Note: the PDK is modified. The flow below ran on IHP SG13G2 with a modified .lib file, in which the cells' delays, pin capacitances and power were randomly rescaled. The results are therefore not those of the original IHP SG13G2. The other PDK files (.lef, .gds, wire RC) are unchanged.

`src/rtl/access_enable_burst_reader_pkg.sv`:
```
// Shared types and sizing for the access-enable burst reader.
// FSM state encoding and output buffer depth live here so the top and buffer agree.
package access_enable_burst_reader_pkg;

   typedef enum logic [1:0] {
      IDLE     = 2'd0,
      READING  = 2'd1,
      DRAINING = 2'd2
   } state_t;

   localparam int BUFFER_DEPTH = 2;
   localparam int COUNT_WIDTH  = $clog2(BUFFER_DEPTH + 1);

endpackage

```
`src/rtl/access_enable_burst_reader_buffer.sv`:
```
// Two-entry in-order skid buffer between the FIFO read port and the output stream.
// The head register is always the oldest entry so it can drive output_data directly.
module access_enable_burst_reader_buffer
   import access_enable_burst_reader_pkg::*;
#(
   parameter int WIDTH = 8
)
(
   input  logic                   clock,
   input  logic                   reset,
   input  logic                   flush,
   input  logic                   push,
   input  logic [WIDTH-1:0]       push_data,
   input  logic                   pop,
   output logic [COUNT_WIDTH-1:0] count,
   output logic [WIDTH-1:0]       head_data
);

   logic [WIDTH-1:0]       head_q;
   logic [WIDTH-1:0]       tail_q;
   logic [COUNT_WIDTH-1:0] count_q;
   logic                   pop_ok;
   logic                   push_ok;

   assign pop_ok  = pop && (count_q != '0);
   assign push_ok = push && ((count_q != COUNT_WIDTH'(BUFFER_DEPTH)) || pop_ok);

   // Entries shift toward the head on pop; a push lands in the first free slot.
   always_ff @(posedge clock) begin
      if (reset || flush) begin
         count_q <= '0;
         head_q  <= '0;
         tail_q  <= '0;
      end else begin
         case ({push_ok, pop_ok})
            2'b10: begin
               if (count_q == '0) head_q <= push_data;
               else               tail_q <= push_data;
               count_q <= count_q + COUNT_WIDTH'(1);
            end
            2'b01: begin
               head_q  <= tail_q;
               count_q <= count_q - COUNT_WIDTH'(1);
            end
            2'b11: begin
               if (count_q == COUNT_WIDTH'(1)) begin
                  head_q <= push_data;
               end else begin
                  head_q <= tail_q;
                  tail_q <= push_data;
               end
            end
            default: ;
         endcase
      end
   end

   assign count     = count_q;
   assign head_data = head_q;

endmodule

```
`src/rtl/access_enable_burst_reader.sv`:
```
// Drains a commanded number of FIFO entries onto a valid/ready stream.
// Optional abort support is enabled with `define ACCESS_ENABLE_BURST_READER_ABORT_EN.
module access_enable_burst_reader
   import access_enable_burst_reader_pkg::*;
#(
   parameter int WIDTH        = 8,
   parameter int LENGTH_WIDTH = 8
)
(
   input  logic                    clock,
   input  logic                    reset,
   input  logic                    start,
   input  logic [LENGTH_WIDTH-1:0] start_length,
   output logic                    busy,
   output logic                    done,
   output logic                    fifo_read_enable,
   input  logic [WIDTH-1:0]        fifo_read_data,
   input  logic                    fifo_read_empty,
   output logic                    output_valid,
   output logic [WIDTH-1:0]        output_data,
   input  logic                    output_ready
`ifdef ACCESS_ENABLE_BURST_READER_ABORT_EN
   ,
   input  logic                    abort,
   output logic                    aborted
`endif
);

   state_t                  state;
   state_t                  next_state;
   logic [LENGTH_WIDTH-1:0] remaining;
   logic [COUNT_WIDTH-1:0]  count;
   logic                    buffer_pop;
   logic                    start_accept;
   logic                    drain_empty;
   logic                    abort_hit;

`ifdef ACCESS_ENABLE_BURST_READER_ABORT_EN
   assign abort_hit = abort && (state != IDLE);
`else
   assign abort_hit = 1'b0;
`endif

   // A start arriving while done is still high is held off one cycle.
   assign start_accept = (state == IDLE) && start && !done;
   assign buffer_pop   = output_valid && output_ready;
   assign drain_empty  = (count == '0) || ((count == COUNT_WIDTH'(1)) && buffer_pop);

   always_ff @(posedge clock) begin
      if (reset) state <= IDLE;
      else       state <= next_state;
   end

   always_comb begin
      next_state = state;
      if (abort_hit) begin
         next_state = IDLE;
      end else begin
         case (state)
            IDLE:     if (start_accept && (start_length != '0)) next_state = READING;
            READING:  if (fifo_read_enable && (remaining == LENGTH_WIDTH'(1))) next_state = DRAINING;
            DRAINING: if (drain_empty) next_state = IDLE;
            default:  next_state = IDLE;
         endcase
      end
   end

   // The read strobe never looks at output_ready; buffer occupancy provides the backpressure.
   always_comb begin
      busy             = (state != IDLE);
      output_valid     = (count != '0);
      fifo_read_enable = (state == READING) && !reset && !abort_hit && !fifo_read_empty &&
                         (remaining != '0) && (count != COUNT_WIDTH'(BUFFER_DEPTH));
   end

   always_ff @(posedge clock) begin
      if (reset) begin
         remaining <= '0;
         done      <= 1'b0;
      end else begin
         if (abort_hit)             remaining <= '0;
         else if (start_accept)     remaining <= start_length;
         else if (fifo_read_enable) remaining <= remaining - LENGTH_WIDTH'(1);
         done <= abort_hit || (start_accept && (start_length == '0)) ||
                 ((state == DRAINING) && drain_empty);
      end
   end

`ifdef ACCESS_ENABLE_BURST_READER_ABORT_EN
   always_ff @(posedge clock) begin
      if (reset) aborted <= 1'b0;
      else       aborted <= abort_hit;
   end
`endif

   access_enable_burst_reader_buffer #(
      .WIDTH (WIDTH)
   ) u_buffer (
      .clock     (clock),
      .reset     (reset),
      .flush     (abort_hit),
      .push      (fifo_read_enable),
      .push_data (fifo_read_data),
      .pop       (buffer_pop),
      .count     (count),
      .head_data (output_data)
   );

endmodule
```
`config.mk`:
```
export PLATFORM = ihp-sg13g2
export DESIGN_NAME = access_enable_burst_reader
export DESIGN_NICKNAME = d
export VERILOG_FILES = /design/src/rtl/access_enable_burst_reader_pkg.sv /design/src/rtl/access_enable_burst_reader_buffer.sv /design/src/rtl/access_enable_burst_reader.sv
export SDC_FILE = /design/constraint.sdc
export NUM_CORES = 1
export LEC_CHECK = 0
export BUFFER_PORTS_ARGS = -buffer_cell sg13g2_buf_2
export CORE_ASPECT_RATIO = 1.1
export CORE_UTILIZATION = 30
export CTS_BUF_LIST = sg13g2_buf_8 sg13g2_buf_16
export DETAILED_ROUTE_END_ITERATION = 7
export LIB_FILES = /design/modified/sg13g2_stdcell_typ_1p20V_25C.lib
export PLACE_DENSITY = 0.46
export SLEW_MARGIN = 20
export SYNTH_ARGS = -nofsm -noshare
export SYNTH_HDL_FRONTEND = slang
export SYNTH_HIERARCHICAL = 1
export SYNTH_SLANG_ARGS = --single-unit
```
`constraint.sdc`:
```
create_clock -name clock -period 2.5 [get_ports clock]
set_clock_uncertainty 0.15 [all_clocks]
set_input_delay 0 -clock clock [delete_from_list [all_inputs] [get_ports clock]]
set_output_delay 0 -clock clock [all_outputs]
set_load 0.02 [all_outputs]
```
`ihp-sg13g2_excerpts/config.mk`:
```
# Some lines of ihp-sg13g2/config.mk
# A value set with ?= is a default, which the design's own settings replace.
export DONT_USE_CELLS += \
sg13g2_lgcp_1 \
sg13g2_sighold \
sg13g2_slgcp_1 \
sg13g2_dfrbp_2
export MIN_ROUTING_LAYER    ?= Metal2
export MAX_ROUTING_LAYER    ?= Metal5
```
`ihp-sg13g2_excerpts/tech.lef`:
```
# Some lines of ihp-sg13g2/lef/sg13g2_tech.lef
LAYER Metal1
  TYPE ROUTING ;
  DIRECTION HORIZONTAL ;
  PITCH 0.42 ;
  WIDTH 0.16 ;
END Metal1
LAYER Metal2
  TYPE ROUTING ;
  DIRECTION VERTICAL ;
  PITCH 0.48 ;
  WIDTH 0.20 ;
END Metal2
LAYER Metal3
  TYPE ROUTING ;
  DIRECTION HORIZONTAL ;
  PITCH 0.42 ;
  WIDTH 0.20 ;
END Metal3
LAYER Metal4
  TYPE ROUTING ;
  DIRECTION VERTICAL ;
  PITCH 0.48 ;
  WIDTH 0.20 ;
END Metal4
LAYER Metal5
  TYPE ROUTING ;
  DIRECTION HORIZONTAL ;
  PITCH 0.42 ;
  WIDTH 0.20 ;
END Metal5
# Some lines of ihp-sg13g2/lef/sg13g2_stdcell.lef
SITE CoreSite
  CLASS CORE ;
  SIZE 0.48 BY 3.78 ;
END CoreSite
```
`ihp-sg13g2_excerpts/setRC.tcl`:
```
# Some lines of ihp-sg13g2/setRC.tcl
# kohm/um and pF/um, for estimates until the routed wires are extracted.
set_layer_rc -layer Metal2 -resistance 2.53519E-03 -capacitance 1.69121E-04
set_layer_rc -layer Metal3 -resistance 1.54329E-03 -capacitance 1.82832E-04
set_layer_rc -layer Metal4 -resistance 6.31424E-04 -capacitance 1.66454E-04
set_layer_rc -layer Metal5 -resistance 6.84051E-04 -capacitance 8.57431E-05
set_wire_rc -signal -resistance 2.07259E-03 -capacitance 1.73072E-04
set_wire_rc -clock -resistance 2.48603E-03 -capacitance 1.44812E-04
```
`ihp-sg13g2_excerpts/modified/cells.lib`:
```
/* Modified .lib (not the original IHP SG13G2 values) */
/* Excerpt of the modified library that the flow read. Cells: for some kinds of gate, the type with
   the most total area after synthesis (run 1). Some cells of the worst setup path after layout (run
   1) are included. Some of that path's arcs have their delay table, with only the index points near
   the path's slews and loads. Where several tables fit an arc's edges, the slowest sets its delay;
   tables that set no delay on this path are left out. Further tables are examples, with their first
   few index points only. Other cells, attributes and tables are omitted. */
/* /design/modified/sg13g2_stdcell_typ_1p20V_25C.lib (modified) */
library (sg13g2_stdcell_typ_1p20V_25C) {
  delay_model : table_lookup;
  capacitive_load_unit (1,pf);
  leakage_power_unit : "1pW";
  time_unit : "1ns";
  voltage_unit : "1V";
  nom_voltage : 1.2;
  power_lut_template (POWER_7x7ds1) {
    variable_1 : input_transition_time;
    variable_2 : total_output_net_capacitance;
  }
  lu_table_template (TIMING_DELAY_7x7ds1) {
    variable_1 : input_net_transition;
    variable_2 : total_output_net_capacitance;
  }
  power_lut_template (passive_POWER_7x1ds1) {
    variable_1 : input_transition_time;
  }
  cell (sg13g2_a221oi_1) {
    area : 14.5152;
    cell_leakage_power : 96.2922;
    pin (Y) {
      direction : "output";
      function : "!((A1*A2)+(B1*B2)+C1)";
      max_capacitance : 0.3;
      timing () {
        related_pin : "A1";
        timing_sense : negative_unate;
        timing_type : combinational;
        when : "(A2 * !B1 * !B2 * !C1)";
        cell_fall (TIMING_DELAY_7x7ds1) {
          index_1 ("0.3294, 0.6408, 1.263");
          index_2 ("0.001, 0.0234, 0.039");
          values ( \
            "0.247488, 0.494799, 0.625815", \
            "0.331931, 0.654263, 0.816193", \
            "0.444945, 0.881024, 1.09363" \
          );
        }
      }
      internal_power () {
        related_pin : "C1";
        rise_power (POWER_7x7ds1) {
          index_1 ("0.0186, 0.0966");
          index_2 ("0.001, 0.0234");
          values ( \
            "0.0042873, 0.00464676", \
            "0.00412247, 0.00437183" \
          );
        }
      }
    }
    pin (A1) {
      direction : "input";
      capacitance : 0.00332254;
    }
    pin (A2) {
      direction : "input";
      capacitance : 0.00336277;
    }
    pin (B1) {
      direction : "input";
      capacitance : 0.00327547;
    }
    pin (B2) {
      direction : "input";
      capacitance : 0.00338306;
    }
    pin (C1) {
      direction : "input";
      capacitance : 0.00319861;
    }
  }
  cell (sg13g2_and2_1) {
    area : 9.072;
    cell_leakage_power : 125.225;
    pin (X) {
      direction : "output";
      function : "(A*B)";
      max_capacitance : 0.3;
    }
    pin (A) {
      direction : "input";
      capacitance : 0.00310192;
    }
    pin (B) {
      direction : "input";
      capacitance : 0.00309407;
    }
  }
  cell (sg13g2_and2_2) {
    area : 10.8864;
    pin (X) {
      direction : "output";
      function : "(A*B)";
      max_capacitance : 0.6;
      timing () {
        related_pin : "A";
        timing_sense : positive_unate;
        timing_type : combinational;
        cell_fall (TIMING_DELAY_7x7ds1) {
          index_1 ("0.0186, 0.0966, 0.174");
          index_2 ("0.001, 0.0468, 0.078");
          values ( \
            "0.135954, 0.260902, 0.329819", \
            "0.21035, 0.337356, 0.406655", \
            "0.261392, 0.392381, 0.461557" \
          );
        }
      }
    }
    pin (A) {
      direction : "input";
      capacitance : 0.00309714;
    }
    pin (B) {
      direction : "input";
      capacitance : 0.00311493;
    }
  }
  cell (sg13g2_buf_8) {
    area : 23.5872;
    cell_leakage_power : 477.956;
    pin (X) {
      direction : "output";
      function : "A";
      max_capacitance : 2.4;
      timing () {
        related_pin : "A";
        timing_sense : positive_unate;
        timing_type : combinational;
        cell_rise (TIMING_DELAY_7x7ds1) {
          index_1 ("0.0186, 0.0966, 0.174");
          index_2 ("0.001, 0.1872, 0.312");
          values ( \
            "0.0960971, 0.221383, 0.296834", \
            "0.161127, 0.288435, 0.36363", \
            "0.203435, 0.33412, 0.409154" \
          );
        }
      }
    }
    pin (A) {
      direction : "input";
      capacitance : 0.00967933;
    }
  }
  cell (sg13g2_dfrbpq_1) {
    area : 48.9888;
    cell_leakage_power : 255.258;
    pin (Q) {
      direction : "output";
      function : "IQ";
      max_capacitance : 0.3;
    }
    pin (CLK) {
      direction : "input";
      capacitance : 0.0034898;
      internal_power () {
        rise_power (passive_POWER_7x1ds1) {
          index_1 ("0.0186, 0.0966, 0.174");
          values ( \
            "0.0161283, 0.0155643, 0.0156029" \
          );
        }
      }
    }
    pin (D) {
      direction : "input";
      capacitance : 0.00178872;
    }
    pin (RESET_B) {
      direction : "input";
      capacitance : 0.00640919;
    }
    ff (IQ,IQN) {
      clear : "RESET_B'";
      clocked_on : "CLK";
      next_state : "D";
    }
  }
  cell (sg13g2_dfrbpq_2) {
    area : 50.8032;
    pin (Q) {
      direction : "output";
      function : "IQ";
      max_capacitance : 0.6;
      timing () {
        related_pin : "CLK";
        timing_sense : non_unate;
        timing_type : rising_edge;
        cell_fall (TIMING_DELAY_7x7ds1) {
          index_1 ("0.0186, 0.0966, 0.174");
          index_2 ("0.001, 0.0468");
          values ( \
            "0.258534, 0.355212", \
            "0.316778, 0.413345", \
            "0.356016, 0.452575" \
          );
        }
      }
    }
    pin (CLK) {
      direction : "input";
      capacitance : 0.00350162;
    }
    pin (D) {
      direction : "input";
      capacitance : 0.00179333;
    }
    pin (RESET_B) {
      direction : "input";
      capacitance : 0.00646471;
    }
    ff (IQ,IQN) {
      clear : "RESET_B'";
      clocked_on : "CLK";
      next_state : "D";
    }
  }
  cell (sg13g2_inv_1) {
    area : 5.4432;
    cell_leakage_power : 61.1131;
    pin (Y) {
      direction : "output";
      function : "!(A)";
      max_capacitance : 0.3;
      timing () {
        related_pin : "A";
        timing_sense : negative_unate;
        timing_type : combinational;
        cell_rise (TIMING_DELAY_7x7ds1) {
          index_1 ("0.0186, 0.0966, 0.174");
          index_2 ("0.001, 0.0234, 0.039");
          values ( \
            "0.031464, 0.129892, 0.19605", \
            "0.0609451, 0.19489, 0.263683", \
            "0.0756727, 0.246376, 0.323193" \
          );
        }
      }
    }
    pin (A) {
      direction : "input";
      capacitance : 0.00312552;
    }
  }
  cell (sg13g2_mux2_1) {
    area : 18.144;
    cell_leakage_power : 184.754;
    pin (X) {
      direction : "output";
      function : "(!S*A0)+(S*A1)";
      max_capacitance : 0.3;
      timing () {
        related_pin : "A0";
        timing_sense : positive_unate;
        timing_type : combinational;
        cell_rise (TIMING_DELAY_7x7ds1) {
          index_1 ("0.0186, 0.0966, 0.174");
          index_2 ("0.001, 0.0234");
          values ( \
            "0.12442, 0.235637", \
            "0.180349, 0.29209", \
            "0.218408, 0.331555" \
          );
        }
      }
    }
    pin (A0) {
      direction : "input";
      capacitance : 0.00375374;
    }
    pin (A1) {
      direction : "input";
      capacitance : 0.00389422;
    }
    pin (S) {
      direction : "input";
      capacitance : 0.00681792;
    }
  }
  cell (sg13g2_nand2b_1) {
    area : 9.072;
    cell_leakage_power : 68.1675;
    pin (Y) {
      direction : "output";
      function : "!(!A_N*B)";
      max_capacitance : 0.3;
      timing () {
        related_pin : "A_N";
        timing_sense : positive_unate;
        timing_type : combinational;
        cell_fall (TIMING_DELAY_7x7ds1) {
          index_1 ("0.0966, 0.174");
          index_2 ("0.001, 0.0234");
          values ( \
            "0.189716, 0.382974", \
            "0.22968, 0.423532" \
          );
        }
      }
    }
    pin (A_N) {
      direction : "input";
      capacitance : 0.00199554;
    }
    pin (B) {
      direction : "input";
      capacitance : 0.00269258;
    }
  }
  cell (sg13g2_nor2_1) {
    area : 7.2576;
    cell_leakage_power : 48.9249;
    pin (Y) {
      direction : "output";
      function : "!(A+B)";
      max_capacitance : 0.3;
    }
    pin (A) {
      direction : "input";
      capacitance : 0.00352719;
    }
    pin (B) {
      direction : "input";
      capacitance : 0.00338611;
    }
  }
  cell (sg13g2_nor4_2) {
    area : 21.7728;
    pin (Y) {
      direction : "output";
      function : "!(A+B+C+D)";
      max_capacitance : 0.6;
      timing () {
        related_pin : "A";
        timing_sense : negative_unate;
        timing_type : combinational;
        cell_rise (TIMING_DELAY_7x7ds1) {
          index_1 ("0.0186, 0.0966");
          index_2 ("0.001, 0.0468");
          values ( \
            "0.152349, 0.528976", \
            "0.187224, 0.564604" \
          );
        }
      }
    }
    pin (A) {
      direction : "input";
      capacitance : 0.0066803;
    }
    pin (B) {
      direction : "input";
      capacitance : 0.00663191;
    }
    pin (C) {
      direction : "input";
      capacitance : 0.00657959;
    }
    pin (D) {
      direction : "input";
      capacitance : 0.00641941;
    }
  }
  cell (sg13g2_o21ai_1) {
    area : 9.072;
    cell_leakage_power : 119.042;
    pin (Y) {
      direction : "output";
      function : "!((A1+A2)*B1)";
      max_capacitance : 0.3;
      timing () {
        related_pin : "A1";
        timing_sense : negative_unate;
        timing_type : combinational;
        cell_rise (TIMING_DELAY_7x7ds1) {
          index_1 ("0.0186, 0.0966");
          index_2 ("0.001, 0.0234, 0.039");
          values ( \
            "0.114967, 0.384638, 0.569292", \
            "0.163999, 0.440375, 0.625516" \
          );
        }
      }
      internal_power () {
        related_pin : "B1";
        rise_power (POWER_7x7ds1) {
          index_1 ("0.0186, 0.0966, 0.174");
          index_2 ("0.001, 0.0234");
          values ( \
            "0.00307253, 0.00400427", \
            "0.00279428, 0.00357606", \
            "0.00306329, 0.00331361" \
          );
        }
      }
    }
    pin (A1) {
      direction : "input";
      capacitance : 0.0034727;
    }
    pin (A2) {
      direction : "input";
      capacitance : 0.00344082;
    }
    pin (B1) {
      direction : "input";
      capacitance : 0.00330592;
    }
  }
  cell (sg13g2_or2_1) {
    area : 9.072;
    cell_leakage_power : 59.7454;
    pin (X) {
      direction : "output";
      function : "(A+B)";
      max_capacitance : 0.3;
      timing () {
        related_pin : "A";
        timing_sense : positive_unate;
        timing_type : combinational;
        cell_rise (TIMING_DELAY_7x7ds1) {
          index_1 ("0.0186, 0.0966, 0.174");
          index_2 ("0.001, 0.0234, 0.039");
          values ( \
            "0.0631307, 0.137022, 0.185667", \
            "0.104754, 0.179231, 0.227936", \
            "0.131597, 0.207048, 0.255706" \
          );
        }
      }
    }
    pin (A) {
      direction : "input";
      capacitance : 0.00308594;
    }
    pin (B) {
      direction : "input";
      capacitance : 0.0028714;
    }
  }
  cell (sg13g2_tiehi) {
    area : 7.2576;
    cell_leakage_power : 53.4208;
    pin (L_HI) {
      direction : "output";
      function : "1";
    }
  }
  cell (sg13g2_xnor2_1) {
    area : 14.5152;
    cell_leakage_power : 181.133;
    pin (Y) {
      direction : "output";
      function : "!(A^B)";
      max_capacitance : 0.3;
      timing () {
        related_pin : "A";
        timing_sense : non_unate;
        timing_type : combinational;
        cell_rise (TIMING_DELAY_7x7ds1) {
          index_1 ("0.0186, 0.0966");
          index_2 ("0.001, 0.0234");
          values ( \
            "0.0995449, 0.341139", \
            "0.149946, 0.400007" \
          );
        }
      }
    }
    pin (A) {
      direction : "input";
      capacitance : 0.00573423;
    }
    pin (B) {
      direction : "input";
      capacitance : 0.00519008;
    }
  }
}
```
Results with the modified .lib:
### Yosys cells after proc, flatten, opt, wreduce, memory -nomap -nowiden

Index checks and enable logic that the tools add are counted.

| operators by class | value |
|---|---|
| equality and inequality tests | 14 |
| add/sub/neg operators | 3 |
| reductions and logical operators | 34 |
| mux-type cells | 13 |

Operator list:

| cell | count |
|---|---|
| $mux W8 | 6 |
| $pmux W8 S3 | 1 |
| $pmux W8 S2 | 1 |
| $reduce_bool A8 Y1 | 2 |
| $logic_and A1 B1 Y1 | 14 |
| $ne A2 B2 Y1 const B | 5 |
| $reduce_bool A2 Y1 | 5 |
| $eq A8 B1 Y1 const B | 1 |
| $logic_not A8 Y1 | 1 |
| $sub A8 B1 Y8 const B | 1 |
| $eq A2 B1 Y1 const B | 3 |
| $eq A2 B2 Y1 const B | 3 |
| $mux W2 | 3 |
| $pmux W2 S3 | 1 |
| $reduce_and A3 Y1 | 2 |
| $logic_not A2 Y1 | 2 |
| $ne A2 B1 Y1 const B | 2 |
| $pmux W2 S2 | 1 |
| $logic_not A1 Y1 | 3 |
| $logic_or A1 B1 Y1 | 3 |
| $reduce_bool A3 Y1 | 1 |
| $add A2 B1 Y2 const B | 1 |
| $reduce_and A2 Y1 | 1 |
| $sub A2 B1 Y2 const B | 1 |

| word-level totals | value |
|---|---|
| logic and storage cells | 70 |
| register bits | 29 |

### Logic depth before layout (Yosys ltp)

Gate-level depths: netlist (run 1).

| logic depth | value |
|---|---|
| depth in word-level cells | 9 |
| gate-level depth with buffers | 8 |

### Hierarchy

Netlist (run 1), hierarchy kept.

By module, submodules not included:

| module | area each (sq um) | instances | cells an instance |
|---|---|---|---|
| access_enable_burst_reader_buffer | 2139.1 | 1 | 134 |
| access_enable_burst_reader | 1418.8 | 1 | 99 |

### Worst setup path before layout (run 1)

Ideal clock, no wire load.

| path | value |
|---|---|
| path type | reg2reg |
| start | reg state[1] |
| end | reg u_buffer.head_q[1] (netlist: u_buffer/head_data[1]) |
| arrival time | 2.215 ns |
| data required time | 2.100 ns |
| setup time | 0.250 ns |
| buffers on the path | 2 |
| stages on the path, launching flop included | 9 |
| setup slack | -0.115 ns |
| path through | dfrbpq_1 nand2b_2 nor3_2 and2_1 buf_4 buf_8 nand2b_1 o21ai_1 a221oi_1 |

| between the ends | value |
|---|---|
| longest elaborated chain between the ends | 9 |
| elaborated cells between the ends (all ways) | 13 |
| those cells by class | 5 x eq/ne; 1 x mux; 7 x reduce/logical |

RTL lines:

| what | RTL line | RTL |
|---|---|---|
| start: declaration | access_enable_burst_reader.sv:29 | `state_t state;` |
| start signal: assignment | access_enable_burst_reader.sv:51 | `else state <= next_state;` |
| $eq A2 B1 Y1 * | access_enable_burst_reader.sv:72 | `fifo_read_enable = (state == READING) && !reset && !abort_hit && !fifo_read_empty &&` |
| $logic_and A1 B1 Y1 * (3 in a row) | access_enable_burst_reader.sv:72 |  |
| $logic_and A1 B1 Y1 * | access_enable_burst_reader.sv:73 | `(remaining != '0) && (count != COUNT_WIDTH'(BUFFER_DEPTH));` |
| via fifo_read_enable | access_enable_burst_reader.sv:16 | `output logic fifo_read_enable,` |
| $logic_and A1 B1 Y1 * | access_enable_burst_reader_buffer.sv:26 | `assign push_ok = push && ((count_q != COUNT_WIDTH'(BUFFER_DEPTH)) \|\| pop_ok);` |
| $eq A2 B2 Y1 / $eq A2 B1 Y1 (equally long branches) | access_enable_burst_reader_buffer.sv:35 | `case ({push_ok, pop_ok})` |
| $ne A2 B1 Y1 (no source line) / $reduce_bool A3 Y1 (equally long branches) | -- |  |
| $reduce_and A2 Y1 (no source line) | -- |  |
| end signal: assignment | access_enable_burst_reader_buffer.sv:37 | `if (count_q == '0) head_q <= push_data;` |
| end signal: assignment | access_enable_burst_reader_buffer.sv:42 | `head_q <= tail_q;` |
| end signal: assignment | access_enable_burst_reader_buffer.sv:47 | `head_q <= push_data;` |
| end: declaration | access_enable_burst_reader_buffer.sv:19 | `logic [WIDTH-1:0] head_q;` |

The timed path passes the listed nets; every way through them passes the cells marked *.
A chain may end at the register's enable or synchronous reset.

### Worst setup path after layout (run 1)

| path | value |
|---|---|
| start | reg remaining[6] |
| end | reg u_buffer.head_q[4] (netlist: u_buffer/head_data[4]) |

| between the ends | value |
|---|---|
| longest elaborated chain between the ends | 7 |
| elaborated cells between the ends (all ways) | 11 |
| those cells by class | 4 x eq/ne; 1 x mux; 6 x reduce/logical |

RTL lines:

| what | RTL line | RTL |
|---|---|---|
| start: declaration | access_enable_burst_reader.sv:31 | `logic [LENGTH_WIDTH-1:0] remaining;` |
| start signal: assignment | access_enable_burst_reader.sv:82 | `else if (start_accept) remaining <= start_length;` |
| start signal: assignment | access_enable_burst_reader.sv:83 | `else if (fifo_read_enable) remaining <= remaining - LENGTH_WIDTH'(1);` |
| $reduce_bool A8 Y1 * | access_enable_burst_reader.sv:73 |  |
| $logic_and A1 B1 Y1 * | access_enable_burst_reader.sv:72 |  |
| $logic_and A1 B1 Y1 * | access_enable_burst_reader.sv:73 |  |
| $logic_and A1 B1 Y1 * | access_enable_burst_reader_buffer.sv:26 |  |
| $eq A2 B2 Y1 / $eq A2 B1 Y1 (equally long branches) | access_enable_burst_reader_buffer.sv:35 |  |
| $ne A2 B1 Y1 (no source line) / $reduce_bool A3 Y1 (equally long branches) | -- |  |
| $reduce_and A2 Y1 (no source line) | -- |  |

Mark *: on every way between the ends. The rest lies on a longest branch, timed or not.

### Use of the excerpt's cells after synthesis (run 1)

Instances and area:

| cell | count | area of all instances (sq um) |
|---|---|---|
| dfrbpq_1 | 29 | 1420.7 |
| a221oi_1 | 13 | 188.7 |
| o21ai_1 | 19 | 172.4 |
| mux2_1 | 9 | 163.3 |
| nor2_1 | 19 | 137.9 |
| and2_1 | 13 | 117.9 |
| buf_8 | 5 | 117.9 |
| nand2b_1 | 13 | 117.9 |
| or2_1 | 12 | 108.9 |
| inv_1 | 16 | 87.1 |
| nor4_2 | 3 | 65.3 |
| tiehi | 2 | 14.5 |
| xnor2_1 | 1 | 14.5 |
| types not in the excerpt (23) | 79 | 830.9 |
| all cells | 233 | 3557.9 |

### Worst setup path after layout (run 1), arc by arc

Extracted parasitics: loads include the wires, and delays are computed at the effective capacitance, not at the whole load.

| start of the path | value |
|---|---|
| path type | reg2reg |
| launch clock arrival | 0.3380 ns |

Arc by arc:

| cell | pins | transitions | input wire delay (ns) | slew at the input (ns) | fanout | load (pF) | arc delay (ns) |
|---|---|---|---|---|---|---|---|
| dfrbpq_2 | CLK->Q | rise->fall | 0.0000 | 0.0499 | 2 | 0.0146 | 0.3105 |
| nor4_2 | A->Y | fall->rise | 0.0003 | 0.0549 | 2 | 0.0124 | 0.2626 |
| nand2_2 | B->Y | rise->fall | 0.0002 | 0.2220 | 2 | 0.0079 | 0.1944 |
| and2_2 | A->X | fall->fall | 0.0000 | 0.1356 | 6 | 0.0272 | 0.3093 |
| nand2b_1 | A_N->Y | fall->fall | 0.0006 | 0.1126 | 1 | 0.0072 | 0.2518 |
| a21oi_2 | A1->Y | fall->rise | 0.0000 | 0.1598 | 7 | 0.0428 | 0.3679 |
| a221oi_1 | A1->Y | rise->fall | 0.0012 | 0.3437 | 1 | 0.0027 | 0.2699 |

| at the end point | value |
|---|---|
| arrival time | 2.3068 ns |
| data required time | 2.4172 ns |
| setup slack | 0.1104 ns |

Results with the modified .lib:
==> impl_metrics.yaml, run 1 <==
status:
  status: "complete, no violations"
synth:
  synth_ff_type: "dfrbpq_1"
  synth_simple_gate_area_frac: 0.319
  synthXorXnorAreaFrac: 0.00408
  synthMuxAreaShare: 0.0459
  ys_ff_latch: 29
  avgSynthCellArea_um2: 15.3
  synthCells: 233
  yosysMostFrequentCell: "dfrbpq_1"
  syn_area_um2: 3560
  synth_top_area_share: 0.399
  yosysTopAreaCell: "dfrbpq_1"
  synth_comb_area_leader: "simple AND/OR/NAND/NOR gates"
  seq_area_frac_synth: 0.399
  yosys-top-cells-count: "dfrbpq_1 (29), nor2_1 (19), o21ai_1 (19), inv_1 (16)"
  synth_compound_area_frac: 0.147
  ys_warn_count: 4
  synth_area_leaders: "dfrbpq_1 (40%), a221oi_1 (5.3%), o21ai_1 (4.8%)"
  yosysUniqueCellTypes: 36
detailed_routing:
  routed_via_density: 5.48
  detail-route-antenna-nets: 0
  wl_mm: 7.89
  wl_per_cell_um: 23.3
  drt_pass1_iterations: 4
  dr.first_iter.drc_count: 157
  vias: 1859
  post-route-drc-count: 0
critical_path:
  startpoint: "remaining[6]"
  r2r_start: "remaining[6]"
  max_stage_delay_ns: 0.37
  endpoint_kind: "flip-flop"
  cp_num_buf_inv: 0
  path_delay_family: "simple AND/OR/NAND/NOR gates"
  crit_chain: "nor4_2 -> nand2_2 -> and2_2 -> nand2b_1 -> a21oi_2 -> a221oi_1"
  worst-setup-path-type: "reg -> reg"
  cp.arrival_ns: 2.31
  path_max_fanout: 7
  crit_slowest_cell: "a21oi_2"
  required_ns: 2.42
  cp-start-kind: "flip-flop"
cts:
  cts_tree: "done"
  clkTransAtPathRegs_ns: 0.05
  cts_buffers: 9
  htree_levels: 3
  insertion_delay_ns: 0.34
  root_buffer: "buf_8"
  clock_sinks: 29
  clk_path_buf_depth: 2
final_layout:
  fillers: 752
  diodes: 0
  layout.cells.non_filler: 339
  register_area_um2: 1430
  syn_to_final_growth_pct: 28.9
  drive_above_1_share: 0.201
  fin_area_um2: 4590
  multi_input_area_um2: 1840
  final_nets: 359
place:
  place_area_um2: 4150
  dpl.hpwl_mm: 6.16
  portBuffers: 32
  gp_congestion: 0.475
  dp.cells: 315
  pre_cts_slack_ns: 0.0479
sta:
  setup_slack_ns: 0.110
  slew_headroom: 0.857
  rsz0062_at_grt: "true"
  setup_tns_ns: 0
  hold_violations: 0
  worst_slew_pin_slew_ns: 0.358
  fmax_ghz: 0.418
  setup_violations: 0
  drv_slew: 0
  period_needed_ns: 2.39
  drv_fanout: 0
  finalCritPeriodShare: 0.956
power:
  switching_share: 0.156
  power_mw: 1.70
  clkPwrFrac: 0.322
  power.share.combinational: 0.114
  power_switching_mw: 0.266
  pwr-share-seq: 0.564
  p_leak_nw: 384
  internal-power_mw: 1.44
  power_density_nw_per_um2: 371
  worst_ir_drop_vdd_v: 0.00449
global_routing:
  grt_pass1_wl_mm: 12.6
  grt_max_degree: 9
  grt_antenna_before_repair: 0
  grt_usage: 0.0559
  grt_pass1_vias: 1992
  grt_overflow: 0
die:
  tap_cells: 0
  rows: 29
  floorplan.initialDensity: 0.315
  io_pins: 33
  dieArea_um2: 20700
  die_y_um: 149
  die_w_um: 139
  coreArea_um2: 11300
job:
  cap_violations: 0
min_path:
  worstHoldStart: "fifo_read_data[2]"
  hold_class: "in -> reg"
[tightest hold or removal path: cells and delay by family]
kind	cells	cell delay, ns
muxes	1	0.19
buffers and inverters	1	0.11
and+or+nand+nor	1	0.15
[routing by layer]
layer	wire [um]	vias up	global-route usage
Metal5	0	-	0
Metal4	169	0	0
Metal3	3400	29	0.0853
Metal2	4320	802	0.147
Metal1	-	1028	-
[sequential cells by signal, indices dropped and copies added (netlist names)]
register	cells
remaining	8
u_buffer/head_data	8
u_buffer/tail_q	8
state	2
u_buffer/count	2
done	1
[final cells by class]
cell class                      count  share of cell area
Multi-Input combinational cell    172               0.402
Sequential cell                    29               0.311
Timing Repair Buffer               78               0.168
Tie cell                           31              0.0491
Clock buffer                        9              0.0463
Inverter                           17              0.0210
Clock inverter                      3             0.00356
[cells by family (layout without fill, tap and decap cells)]
kind of cell | after synthesis | after routing
multiplexers | 9 | 9
flip-flops | 29 | 29
AO/OA/AOI/OAI | 48 | 48
XOR/XNOR | 1 | 1
AND/OR/NAND/NOR | 114 | 114
other | 3 | 31
buffers and inverters | 29 | 107
[path summary, 6_finish.rpt]
check	end	cells past startpoint	slack (ns)
setup / recovery	u_buffer/head_data[4]	6	0.11
hold reg to reg	remaining[7]	2	0.39
setup reg to reg	u_buffer/head_data[4]	6	0.11
hold / removal	u_buffer/tail_q[2]	3	0.02
[power groups by stage]
| stage | Clock [mW] | Combinational (mW) | Sequential (mW) |
|---|---|---|---|
| 2_1_floorplan | 0 | 0.112 | 0.978 |
| 3_3_place_gp | 0 | 0.179 | 0.974 |
| 3_5_place_dp | 0 | 0.178 | 0.973 |
| 4_1_cts | 0.560 | 0.194 | 0.959 |
| 5_1_grt | 0.582 | 0.216 | 0.962 |
| 6_report | 0.548 | 0.194 | 0.961 |
[layout by cell type (no fill, tap or decap), drive strengths merged]
master / count
or4: 1
tielo: 2
tiehi: 29
xnor2: 1
nand3: 3
dfrbpq: 29
or2: 12
nand2: 5
or3: 7
nor3: 4
a221oi: 13
nor2: 22
and3: 1
inv: 20
buf: 76
nand2b: 14
mux2: 9
and4: 3
nor4: 13
and2: 13
nand4: 3
dlygate4sd3: 11
nor2b: 13
o21ai: 19
a22oi: 3
a21oi: 13
[repair_timing]
item,CTS,global route
hold endpoints to repair,10,0
endpoints found under the setup margin,0,18
gates resized for setup,0,9
hold buffers,11,0
setup buffers,0,1
[metrics by stage]
step	utilization	hold WS, ns
2_1_floorplan	-	0.0426
5_1_grt	0.405	0.0216
4_1_cts	0.403	0.00213
3_5_place_dp	0.367	0.207
3_3_place_gp	0.367	0.220
6_report	0.405	0.0156
Note: power is estimated with default switching activity, not from simulation.
==> run 2, diff against run 1 <==
Settings changed: SETUP_SLACK_MARGIN from default to 0.5.
Results with the modified .lib:
==> impl_metrics.yaml, run 2 (synthesized netlist as in run 1, its figures left out) <==
global_routing:
  grt_pass1_vias: 2031
  grt_overflow: 0
  grt_max_degree: 9
  grt_antenna_before_repair: 0
  grt_pass1_wl_mm: 12.8
  grt_usage: 0.0567
final_layout:
  diodes: 0
  fillers: 736
  most-common-layout-cells: "buf_2 (41), buf_1 (34), tiehi (29)"
  final_nets: 373
  drive_above_1_share: 0.255
  layout.cells.non_filler: 353
  final_common_cell: "buf_2"
  syn_to_final_growth_pct: 36.1
sta:
  period_needed_ns: 2.49
  fin_hold_ws_ns: 0.0157
  drv_slew: 0
  drv_fanout: 0
  rsz0062_at_grt: "true"
  worst_slew_pin_slew_ns: 0.348
  setup_violations: 0
  slew_headroom: 0.861
  setup_slack_ns: 0.0125
  fmax_ghz: 0.402
  hold_violations: 0
  setup_tns_ns: 0
  finalCritPeriodShare: 0.995
critical_path:
  crit_chain: "nand2b_2 -> nor3_2 -> and2_2 -> buf_1 -> buf_8 -> buf_1 -> xnor2_1 -> o21ai_1 -> a21oi_2"
  crit_slowest_cell: "and2_2"
  cpMostUsedCell: "buf_1"
  rr_worst_depth: 9
  required_ns: 2.47
  timing.rr.end: "u_buffer/count[0]"
  max_stage_delay_ns: 0.35
  endpoint_kind: "flip-flop"
  worst-setup-path-type: "reg -> reg"
  cp.arrival_ns: 2.46
  path_max_fanout: 6
  r2r_setup_slack_ns: 0.01
  r2r_start: "state[1]"
  cp-start-kind: "flip-flop"
  startpoint: "state[1]"
cts:
  clock_sinks: 29
  root_buffer: "buf_8"
  insertion_delay_ns: 0.34
  cts_tree: "done"
  htree_levels: 3
  clkTransAtPathRegs_ns: 0.05
  cts_buffers: 9
  clk_path_buf_depth: 2
die:
  die_w_um: 139
  io_pins: 33
  tap_cells: 0
  coreArea_um2: 11300
  floorplan.initialDensity: 0.315
  die_y_um: 149
  dieArea_um2: 20700
  rows: 29
min_path:
  whs_path_depth: 3
  holdPathEnd: "u_buffer/tail_q[3]"
  hold_class: "in -> reg"
  worstHoldStart: "fifo_read_data[3]"
detailed_routing:
  wl_mm: 8.03
  dr.first_iter.drc_count: 147
  wl_per_cell_um: 22.8
  post-route-drc-count: 0
  drt_pass1_iterations: 4
  drt-metal2-wl_mm: 4.44
  dr_wl_metal4_um: 176
  vias: 1985
  detail-route-antenna-nets: 0
  metal3_length_mm: 3.41
  routed_via_density: 5.62
place:
  dp.cells: 314
  dpl.hpwl_mm: 5.95
  pre_cts_slack_ns: 0.0348
  gp_congestion: 0.471
  portBuffers: 32
power:
  p_leak_nw: 374
  power_mw: 1.74
  worst_ir_drop_vdd_v: 0.00352
  power_density_nw_per_um2: 360
status:
  status: "complete, no violations"
job:
  cap_violations: 0
==> run 2: worst max-delay path by stage <==
stage	slack [ns]	end	depth (start not counted)
after floorplan	0.06	u_buffer/head_data[1]	8
after global placement	0.07	u_buffer/head_data[1]	8
after detailed placement	0.03	u_buffer/tail_q[5]	6
after CTS	0.06	u_buffer/head_data[1]	6
after global routing	-0.15	u_buffer/head_data[0]	6
final	0.01	u_buffer/count[0]	9
==> run 2: repair_timing <==
action	in CTS	in global routing
gates resized for setup	20	14
hold buffers	9	0
endpoints found under the setup margin	28	29
pin swaps	20	15
hold endpoints to repair	9	0
setup buffers	10	8
==> run 2: report_power, final <==
group          internal, mW  total [mW]  switching [mW]
sequential            0.953       0.962         0.00907
clock                 0.385       0.552           0.166
combinational         0.126       0.230           0.104
total                  1.46        1.74           0.279
==> run 2: routing by layer <==
| layer | up-vias | share of wire | global-route usage |
|---|---|---|---|
| Metal3 | 46 | 0.42 | 0.0824 |
| Metal4 | 2 | 0.022 | 0.00115 |
| Metal1 | 1052 | - | - |
| Metal5 | - | 0.00087 | 0 |
| Metal2 | 885 | 0.55 | 0.153 |
==> run 2: layout make-up <==
| cell class | instances | area, um2 | share of cell area |
|---|---|---|---|
| multi-input combinational | 172 | 1890 | 0.391 |
| tie | 31 | 225 | 0.0465 |
| timing repair buffer | 92 | 967 | 0.200 |
| inverter | 17 | 96.2 | 0.0199 |
| clock buffer | 9 | 212 | 0.0439 |
| clock inverter | 3 | 16.3 | 0.00337 |
| sequential | 29 | 1430 | 0.296 |
==> run 2: per-stage QoR <==
stage	utilization	area [um2]
2_1_floorplan	-	3800
3_3_place_gp	0.365	4130
3_5_place_dp	0.365	4130
4_1_cts	0.414	4690
5_1_grt	0.428	4840
6_report	0.428	4840
==> run 2: worst max-delay path: cells and delay by family (launching register included) <==
| kind | cells | cell delay, ns |
|---|---|---|
| AND/OR/NAND/NOR | 3 | 0.76 |
| buffers and inverters | 3 | 0.54 |
| AO/OA/AOI/OAI | 2 | 0.35 |
| flip-flops | 1 | 0.30 |
| XOR/XNOR | 1 | 0.18 |
==> run 3, diff against run 2 <==
--- a/config.mk
+++ b/config.mk
@@ -13,5 +13,5 @@
 export LIB_FILES = /design/modified/sg13g2_stdcell_typ_1p20V_25C.lib
 export PLACE_DENSITY = 0.46
-export SETUP_SLACK_MARGIN = 0.5
+export SETUP_SLACK_MARGIN = 0.05
 export SLEW_MARGIN = 20
 export SYNTH_ARGS = -nofsm -noshare
==> constraint.sdc (replaced) <==
create_clock -name clock -period 2.5 [get_ports clock]
set_clock_uncertainty 0.15 [all_clocks]
set_input_delay 0.125 -clock clock [delete_from_list [all_inputs] [get_ports clock]]
set_output_delay 0.125 -clock clock [all_outputs]
set_load 0.02 [all_outputs]
Results with the modified .lib:
==> impl_metrics.yaml, run 3 (synthesized netlist as in run 1, its figures left out) <==
min_path:
  hold_class: "in -> reg"
sta:
  setup_slack_ns: 0.0528
  period_needed_ns: 2.45
  setup_violations: 0
  finalCritPeriodShare: 0.979
  rsz0062_at_grt: "true"
  fin_hold_ws_ns: 0.0326
  worst_slew_pin_slew_ns: 0.369
  drv_slew: 0
  fmax_ghz: 0.409
  hold_violations: 0
  slew_headroom: 0.853
  drv_fanout: 0
job:
  cap_violations: 0
final_layout:
  drive_above_1_share: 0.204
  syn_to_final_growth_pct: 27.1
  most-common-layout-cells: "buf_2 (36), buf_1 (31), tiehi (29)"
  final_nets: 355
  diodes: 0
  final_common_cell: "buf_2"
  layout.cells.non_filler: 339
power:
  power_mw: 1.71
  power_density_nw_per_um2: 379
  p_leak_nw: 386
  worst_ir_drop_vdd_v: 0.00506
cts:
  clk_path_buf_depth: 2
  cts_tree: "done"
  clock_sinks: 29
  root_buffer: "buf_8"
  cts_buffers: 9
  insertion_delay_ns: 0.34
  htree_levels: 3
  clkTransAtPathRegs_ns: 0.05
critical_path:
  path_max_fanout: 4
  crit_end: "u_buffer/tail_q[5]"
  crit_slowest_cell: "dfrbpq_2"
  timing.rr.end: "u_buffer/tail_q[5]"
  required_ns: 2.50
  r2r_setup_slack_ns: 0.05
  crit_chain: "nand2b_2 -> nor3_2 -> and2_2 -> buf_1 -> inv_1 -> a21oi_2 -> buf_8 -> mux2_1"
  cp-start-kind: "flip-flop"
  rr_worst_depth: 8
  startpoint: "state[1]"
  cp.arrival_ns: 2.44
  worst-setup-path-type: "reg -> reg"
  r2r_start: "state[1]"
  max_stage_delay_ns: 0.29
  endpoint_kind: "flip-flop"
die:
  io_pins: 33
  dieArea_um2: 20700
  rows: 29
  die_w_um: 139
  coreArea_um2: 11300
  die_y_um: 149
  tap_cells: 0
  floorplan.initialDensity: 0.315
place:
  dpl.hpwl_mm: 5.81
  pre_cts_slack_ns: -0.0937
  gp_congestion: 0.477
  portBuffers: 32
  dp.cells: 318
detailed_routing:
  metal3_length_mm: 3.77
  dr_wl_metal4_um: 92
  routed_via_density: 5.54
  drt-metal2-wl_mm: 3.84
  drt_pass1_iterations: 4
  wl_per_cell_um: 22.7
  post-route-drc-count: 0
  highest_layer: "Metal4"
  dr.first_iter.drc_count: 86
  detail-route-antenna-nets: 0
  vias: 1879
  wl_mm: 7.70
global_routing:
  grt_pass1_vias: 2084
  grt_usage: 0.0543
  grt_max_degree: 9
  grt_overflow: 0
  grt_antenna_before_repair: 0
  grt_pass1_wl_mm: 12.4
status:
  status: "complete, no violations"
-- run 3: cell types whose count changed in the layout (fill, tap and decap cells not counted), moves of 3 or more --
cell / previous run / this run
dfrbpq_2: 7 / 3
buf_1: 34 / 31
nor4_2: 6 / 3
dlygate4sd3_1: 9 / 3
dfrbpq_1: 22 / 26
nor4_1: 7 / 10
buf_8: 15 / 12
inv_1: 18 / 23
buf_2: 41 / 36
-- run 3: area by class of cell --
type,count,area [um2]
inverter,17,94.3
fill,761,6790
multi-input combinational,172,1840
sequential,29,1430
tie,31,225
clock buffer,9,212
clock inverter,7,38.1
timing repair buffer,74,686
-- run 3: power breakdown --
group          switching [mW]  internal [mW]
logic                  0.0962         0.0942
clock network           0.175          0.390
registers             0.00824          0.951
-- run 3: how the worst min path moves through the flow --
| stage | startpoint | endpoint | slack [ns] | cells after the start |
|---|---|---|---|---|
| 5_1_grt | start_length[7] | remaining[7] | 0.05 | 3 |
| 6_report | start_length[4] | remaining[4] | 0.03 | 3 |
| 2_1_floorplan | start_length[5] | remaining[5] | 0.17 | 2 |
| 3_5_place_dp | start_length[5] | remaining[5] | 0.33 | 3 |
| 4_1_cts | start_length[7] | remaining[7] | 0.02 | 3 |
| 3_3_place_gp | start_length[5] | remaining[5] | 0.34 | 3 |
-- run 3: per-layer routing --
layer,up-vias,track usage
Metal1,1016,-
Metal2,842,0.128
Metal3,21,0.0932
Metal4,0,0
Metal5,-,0
-- run 3: per-stage QoR --
step                area [um2]  utilization  TNS, ns
finish                    4520        0.400        0
floorplan                 3800            -        0
global route              4520        0.400    -1.21
detailed placement        4150        0.367   -0.664
global placement          4150        0.367   -0.281
CTS                       4490        0.397        0
-- run 3: worst max-delay path, delay by kind of cell, from the launching register on --
kind                   cells  cell delay (ns)
buffers and inverters      3             0.64
multiplexers               1             0.27
AND/OR/NAND/NOR            3             0.68
flip-flops                 1             0.29
AO/OA/AOI/OAI              1             0.22
-- run 3: repair_timing --
action	4_1_cts	5_1_grt
pin swaps	1	6
hold buffers	3	0
endpoints found under the hold margin	3	0
setup buffers	2	0
resized for setup	0	8
setup endpoints to repair	12	20
